`config.mk`:
```
export PLATFORM = ihp-sg13g2
export DESIGN_NAME = cmp_flag_monitor
export DESIGN_NICKNAME = d
export VERILOG_FILES = /design/src/rtl/cmp_flag_monitor.sv
export SDC_FILE = /design/constraint.sdc
export NUM_CORES = 1
export LEC_CHECK = 0
export BUFFER_PORTS_ARGS = -buffer_cell sg13g2_buf_2
export CAP_MARGIN = 20
export CORE_MARGIN = 25
export CORE_UTILIZATION = 50
export CTS_BUF_LIST = sg13g2_buf_16
export DETAILED_ROUTE_END_ITERATION = 16
export GPL_TIMING_DRIVEN = 0
export PLACE_DENSITY_LB_ADDON = 0.25
export REMOVE_ABC_BUFFERS = 1
export SLEW_MARGIN = 30
export SYNTH_ARGS = -nofsm -noshare
export SYNTH_HDL_FRONTEND = slang
export SYNTH_SLANG_ARGS = --single-unit
```
`constraint.sdc`:
```
create_clock -name clk -period 2.65 [get_ports clk]
set_input_delay 0.53 -clock clk [delete_from_list [all_inputs] [get_ports clk]]
set_output_delay 0.53 -clock clk [all_outputs]
set_load 0.005 [all_outputs]
```
`src/rtl/cmp_flag_monitor.sv`:
```
`default_nettype none
// ============================================================================
// Module      : cmp_flag_monitor
// Description : Monitors e/l/g flags from a comparator stage. It keeps
//               saturating per-flag counters and an equal-streak lock FSM
//               with a sticky error state for illegal flag combinations.
// Revision    : 1.0 - initial release
// ============================================================================
module cmp_flag_monitor #(
    parameter int LOCK_N = 3
) (
    input  logic       clk,
    input  logic       rst,
    input  logic       in_valid,
    input  logic       e,
    input  logic       l,
    input  logic       g,
    input  logic       clr,
    output logic [7:0] eq_cnt,
    output logic [7:0] lt_cnt,
    output logic [7:0] gt_cnt,
    output logic [2:0] streak,
    output logic       lock,
    output logic       err
);

    typedef enum logic [1:0] {
        S_SEARCH = 2'd0,
        S_COUNT  = 2'd1,
        S_LOCKED = 2'd2,
        S_ERR    = 2'd3
    } state_t;

    localparam logic [2:0] C_LOCK_N = 3'(LOCK_N);
    localparam logic [7:0] C_SAT    = 8'hFF;

    state_t     r_state;
    logic [7:0] r_eq_cnt;
    logic [7:0] r_lt_cnt;
    logic [7:0] r_gt_cnt;
    logic [2:0] r_streak;
    logic       r_lock;
    logic       r_err;

    logic       w_onehot;
    logic       w_legal;

    assign w_onehot = ({e, l, g} == 3'b100) || ({e, l, g} == 3'b010) ||
                      ({e, l, g} == 3'b001);
    assign w_legal  = in_valid & w_onehot;

    always_ff @(posedge clk or posedge rst) begin
        if (rst) begin
            r_state  <= S_SEARCH;
            r_eq_cnt <= 8'd0;
            r_lt_cnt <= 8'd0;
            r_gt_cnt <= 8'd0;
            r_streak <= 3'd0;
            r_lock   <= 1'b0;
            r_err    <= 1'b0;
        end else if (clr) begin
            r_state  <= S_SEARCH;
            r_eq_cnt <= 8'd0;
            r_lt_cnt <= 8'd0;
            r_gt_cnt <= 8'd0;
            r_streak <= 3'd0;
            r_lock   <= 1'b0;
            r_err    <= 1'b0;
        end else if (in_valid) begin
            // Counters keep running even while the FSM sits in ERR.
            if (w_legal) begin
                if (e && r_eq_cnt != C_SAT) r_eq_cnt <= r_eq_cnt + 8'd1;
                if (l && r_lt_cnt != C_SAT) r_lt_cnt <= r_lt_cnt + 8'd1;
                if (g && r_gt_cnt != C_SAT) r_gt_cnt <= r_gt_cnt + 8'd1;
            end

            if (r_state != S_ERR) begin
                if (!w_legal) begin
                    r_state  <= S_ERR;
                    r_streak <= 3'd0;
                    r_lock   <= 1'b0;
                    r_err    <= 1'b1;
                end else if (e) begin
                    case (r_state)
                        S_SEARCH: begin
                            r_streak <= 3'd1;
                            if (C_LOCK_N == 3'd1) begin
                                r_state <= S_LOCKED;
                                r_lock  <= 1'b1;
                            end else begin
                                r_state <= S_COUNT;
                            end
                        end
                        S_COUNT: begin
                            r_streak <= r_streak + 3'd1;
                            if (r_streak + 3'd1 == C_LOCK_N) begin
                                r_state <= S_LOCKED;
                                r_lock  <= 1'b1;
                            end
                        end
                        default: begin
                            r_streak <= C_LOCK_N;
                        end
                    endcase
                end else begin
                    r_state  <= S_SEARCH;
                    r_streak <= 3'd0;
                    r_lock   <= 1'b0;
                end
            end
        end
    end

    assign eq_cnt = r_eq_cnt;
    assign lt_cnt = r_lt_cnt;
    assign gt_cnt = r_gt_cnt;
    assign streak = r_streak;
    assign lock   = r_lock;
    assign err    = r_err;

endmodule
`default_nettype wire

```
Word level (Yosys, flattened, before mapping)
Cells that the tools add are included.

Bitwise logic cells: 1. Mux-type cells: 36. $add $sub $neg: 4. Reduce and logical (&&, ||, !) cells: 19. Equality and inequality tests: 14.

Operators by type and width (count): two-way mux 8 bit (12); adder 8 x 1 -> 8 bit, second input constant (3); inequality test 8 bit, second input constant (3); two-way mux 3 bit (5); two-way mux 2 bit (6); AND reduction 3 bit (4); nonzero test 2 bit (6); two-way mux 1 bit (11); inequality test 4 x 3 -> 1 bit, second input constant (2); AND reduction 4 bit (2); == test 3 x 2 -> 1 bit, second input constant (2); case mux 3 bit (2 select lines) (1); inequality test 5 x 3 -> 1 bit, second input constant (1); inequality test 5 bit, second input constant (1); inequality test 2 bit, second input constant (2); case mux 2 bit (2 select lines) (1); adder 3 x 1 -> 3 bit, second input constant (1); == test 3 x 1 -> 1 bit, second input constant (1); == test 3 bit, second input constant (1); logical AND 1 bit (3); == test 2 x 1 -> 1 bit, second input constant (1); logical NOT 2 bit (1); logical OR 1 bit (2); AND reduction 2 bit (1); bitwise AND 1 bit (1).

Word-level logic and storage cells: 81. Output and inout bits: 29. Input bits: 7. Flip-flop bits (word level): 31.

Logic depth before layout (Yosys ltp)
Depth in word-level cells: 9. Gate-level depth with buffers: 6. Gate-level depth less buffers: 5.

Worst setup path before layout
OpenSTA, ideal clock, no wires.

Path type: input port to flip-flop. Start: input port e. End: register r_eq_cnt[6], in the netlist eq_cnt[6]. Arrival time: 1.271 ns. Buffers on the path: 1. Slack: 1.241 ns. Data required time: 2.512 ns. Stages on the path: 6. Setup time: 0.138 ns. Path through: nor2b_2 > and4_2 > and3_1 > buf_8 > nand3_1 > a221oi_1.

Longest elaborated chain between the ends: 6. Elaborated cells on any way between the ends: 10. Those cells by class: eq/ne (3); bitwise (1); reduce/logical (6).

RTL lines: from (decl) (line 15) `input logic e,`; == test 3 bit / == test 3 x 2 -> 1 bit (equally long branches) (line 48) `assign w_onehot = ({e, l, g} == 3'b100) || ({e, l, g} == 3'b010) ||`; logical OR 1 bit (2 in series) (line 48); bitwise AND 1 bit (line 50) `assign w_legal = in_valid & w_onehot;`; nonzero test 2 bit (no line); AND reduction 3 bit (no line) *; to (signal assigned) (line 72) `if (e && r_eq_cnt != C_SAT) r_eq_cnt <= r_eq_cnt + 8'd1;`; to (decl) (line 38) `logic [7:0] r_eq_cnt;`.

Every way passes the cells marked *; elsewhere a longest branch is shown, timed or not. A chain may end at the register's enable or synchronous reset.

Worst setup path after layout
Start: input port e. End: register r_lt_cnt[6], in the netlist lt_cnt[6].

Longest elaborated chain between the ends: 6. Elaborated cells on any way between the ends: 8. Those cells by class: eq/ne (3); bitwise (1); reduce/logical (4).

RTL lines: == test 3 bit / == test 3 x 2 -> 1 bit (equally long branches) (line 48); logical OR 1 bit (line 48); logical OR 1 bit * (line 48); bitwise AND 1 bit * (line 50); nonzero test 2 bit (no line) *; AND reduction 3 bit (no line) *; to (signal assigned) (line 73) `if (l && r_lt_cnt != C_SAT) r_lt_cnt <= r_lt_cnt + 8'd1;`; to (decl) (line 39) `logic [7:0] r_lt_cnt;`.

Marks and branches as above.

==> flow_metrics.py <==
metrics = {
    "outcome": {
        "status": "finished clean",
    },
    "route": {
        "wl_per_cell_um": 23.2,
        "drc_errors": 0,
        "first_pass_iters": 4,
        "wl_metal4_um": 94,
        "ant_nets": 0,
        "vias": 1499,
        "metal2Wirelength_mm": 3.19,
        "routed_wirelength_mm": 5.76,
        "first_iter_violations": 120,
        "via_per_inst": 6.04,
        "topRoutingLayerUsed": "Metal4",
        "wl_metal3_mm": 2.48,
    },
    "global_route": {
        "grt_first_pass_wirelength_mm": 9.26,
        "grt_overflow": 0,
        "grt_pass1_vias": 1460,
        "antenna_found_initial": 0,
        "grt_max_degree": 9,
        "grt_util_all_layers_pct": 5.10,
    },
    "setup_path": {
        "path_buf_inv": 1,
        "cp-startpoint": "e",
        "critical_path_class": "input pin to register",
        "critical_path.max_fanout": 8,
        "reg2reg_depth": 5,
        "critPathCaptureType": "register",
        "rr_endpoint": "lt_cnt[6]",
        "cp_slowest_cell": "nor4_2",
        "slowest_delay_ns": 0.27,
        "r2r_slack_ns": 1.51,
        "endpoint": "lt_cnt[6]",
        "crit_path_start_kind": "input pin",
        "crit_path_cell_trace": "buf_2, nand2b_2, nor4_2, nand3_1, mux2_1, nor2b_1",
        "worstReg2RegStart": "lt_cnt[0]",
        "critPathArrivalTime_ns": 1.49,
        "critPathTopFamily": "simple AND/OR/NAND/NOR gates",
        "path_depth": 6,
        "worstPathRequired_ns": 2.68,
    },
    "min_path": {
        "hold_path_class": "register to register",
    },
    "cells_and_area": {
        "syn2layout_area_growth_pct": 24.0,
        "final_common_cell": "buf_2",
        "fin_cells": 248,
        "final_nets": 256,
        "multi_input_area_um2": 1430,
        "regArea_um2": 1520,
        "layout_common_cells": "35 x buf_2, 31 x dfrbpq_1, 29 x nor2_1",
        "drive_gt1_share_pct": 19.8,
        "antenna_cells": 0,
        "n_fill_cell": 321,
    },
    "placement": {
        "gp_routability_congestion": 0.488,
        "pre_cts_slack_ns": 1.02,
        "io_buffer_count": 35,
        "dp_cells": 238,
        "hpwlAfterDp_mm": 4.30,
    },
    "sta": {
        "period_minus_slack_ns": 1.46,
        "slew_headroom_pct": 90.3,
        "fin_ws_ns": 1.19,
        "setup_viol_count_final": 0,
        "final.setup_skew_ns": 0.00147,
        "fanout_violations": 0,
        "finalHoldViolations": 0,
        "maxSlewViolCount": 0,
        "finalSetupTns_ns": 0,
        "rsz0062_at_grt": "false",
        "finalCritPeriodShare_pct": 54.9,
        "fmax_mhz": 687,
        "worst_pin_slew_ns": 0.244,
    },
    "synthesis": {
        "synth_comb_area_leader": "simple AND/OR/NAND/NOR gates",
        "synthSimpleGateAreaFrac_pct": 30.8,
        "syn_area_per_cell_um2": 15.6,
        "yosys.area.top_type_share_pct": 49.1,
        "synth_xor_area_share_pct": 2.81,
        "synth_cell_type_count": 30,
        "synth_area_um2": 3100,
        "synth.area.mux_share_pct": 1.76,
        "yosysWarnings": 1,
        "synth_cells": 199,
        "synth_area_leaders": "dfrbpq_1 49%, nor2_1 6.8%, nor3_1 5.3%",
        "seq_area_frac_synth_pct": 49.1,
        "ys_ff_latch": 31,
        "synth_top_area_cell": "dfrbpq_1",
        "synth_compound_area_share_pct": 10.8,
    },
    "die": {
        "die_h_um": 129,
        "core_um2": 5910,
        "num_rows": 20,
        "ios": 36,
        "fp.dieW_um": 129,
        "dieArea_um2": 16600,
        "tapCellCount": 0,
        "start_util_pct": 52.3,
    },
    "clock_network": {
        "cts_tree": "done",
        "path_clk_slew_ns": 0.02,
        "clock-sinks": 31,
        "postCtsResizedCells": 0,
        "clk_latency_ns": 0.16,
        "numCtsBuffers": 9,
        "cts_buffer_depth": 2,
        "h-tree-depth": 3,
        "holdBufCountCts": 0,
        "cts-root-buf": "buf_16",
        "cts_setup_buffers": 0,
    },
    "power": {
        "power_leakage_nw": 149,
        "power_density_nw_per_um2": 354,
        "vdd_drop_max_v": 0.00264,
    },
    "flow_run": {
        "drv_cap": 0,
    },
}
==> worst register-to-register path: cells and delay by family, from the launching register on <==
family	cells	stage delay (ns)
flops	1	0.20
simple gates	4	0.65
mux	1	0.16
==> per-layer routing <==
| layer | vias up | track usage, % |
|---|---|---|
| Metal1 | 820 | - |
| Metal2 | 661 | 13.5 |
| Metal3 | 18 | 7.62 |
| Metal4 | 0 | 0 |
| Metal5 | - | 0 |
==> synth_stat cells <==
library cell and number:
a21o_1 2, a21oi_1 17, a221oi_1 1, a22oi_1 3, and2_1 2, and3_1 4, and4_1 5, and4_2 1
buf_1 6, buf_2 1, buf_8 1, dfrbpq_1 31, inv_1 13, mux2_1 3, nand2_1 15, nand2b_1 3
nand2b_2 1, nand3_1 8, nand3b_1 1, nand4_1 4, nor2_1 29, nor2b_1 4, nor2b_2 2, nor3_1 18
nor4_1 4, nor4_2 1, o21ai_1 12, or4_1 1, xnor2_1 4, xor2_1 2
==> layout make-up <==
type	count	area share, %
Clock inverter	1	0.142
Inverter	13	1.84
Timing Repair Buffer	47	10.5
Clock buffer	9	10.6
Sequential cell	31	39.6
Multi-Input combinational cell	147	37.3
==> power by group <==
group / internal (mW) / switching, mW
Combinational: 0.0202 / 0.0340
Sequential: 0.643 / 0.00329
Clock: 0.493 / 0.164
==> how the worst min path moves through the flow <==
stage | slack (ns) | depth (start not counted) | from | to
floorplan | 0.27 | 2 | err | err
global placement | 0.28 | 2 | err | err
detailed placement | 0.28 | 2 | lock | lock
CTS | 0.28 | 2 | lock | lock
global route | 0.31 | 2 | lock | lock
finish | 0.28 | 2 | lock | lock
==> state kept, by name, indices dropped and copies added (netlist names) <==
signal,flops
eq_cnt,8
err,1
gt_cnt,8
lock,1
lt_cnt,8
r_state,2
streak,3
==> metrics by stage <==
| stage | utilization (%) | power [mW] | area, µm² | hold WS [ns] |
|---|---|---|---|---|
| 2_1_floorplan | - | 0.681 | 3020 | 0.268 |
| 6_report | 64.9 | 1.36 | 3840 | 0.281 |
| 3_5_place_dp | 57.9 | 0.705 | 3420 | 0.277 |
| 3_3_place_gp | 56.4 | 0.700 | 3340 | 0.278 |
| 4_1_cts | 64.9 | 1.37 | 3840 | 0.281 |
| 5_1_grt | 64.9 | 1.40 | 3840 | 0.310 |
==> logic make-up (layout without fill, tap and decap cells) <==
family                 count (synthesis)  after routing
AO/OA/AOI/OAI                         35             35
XOR/XNOR                               6              6
buffers and inverters                 21             70
flip-flops                            31             31
multiplexers                           3              3
AND/OR/NAND/NOR                      103            103
No activity file was read; power rests on OpenSTA's default activity.
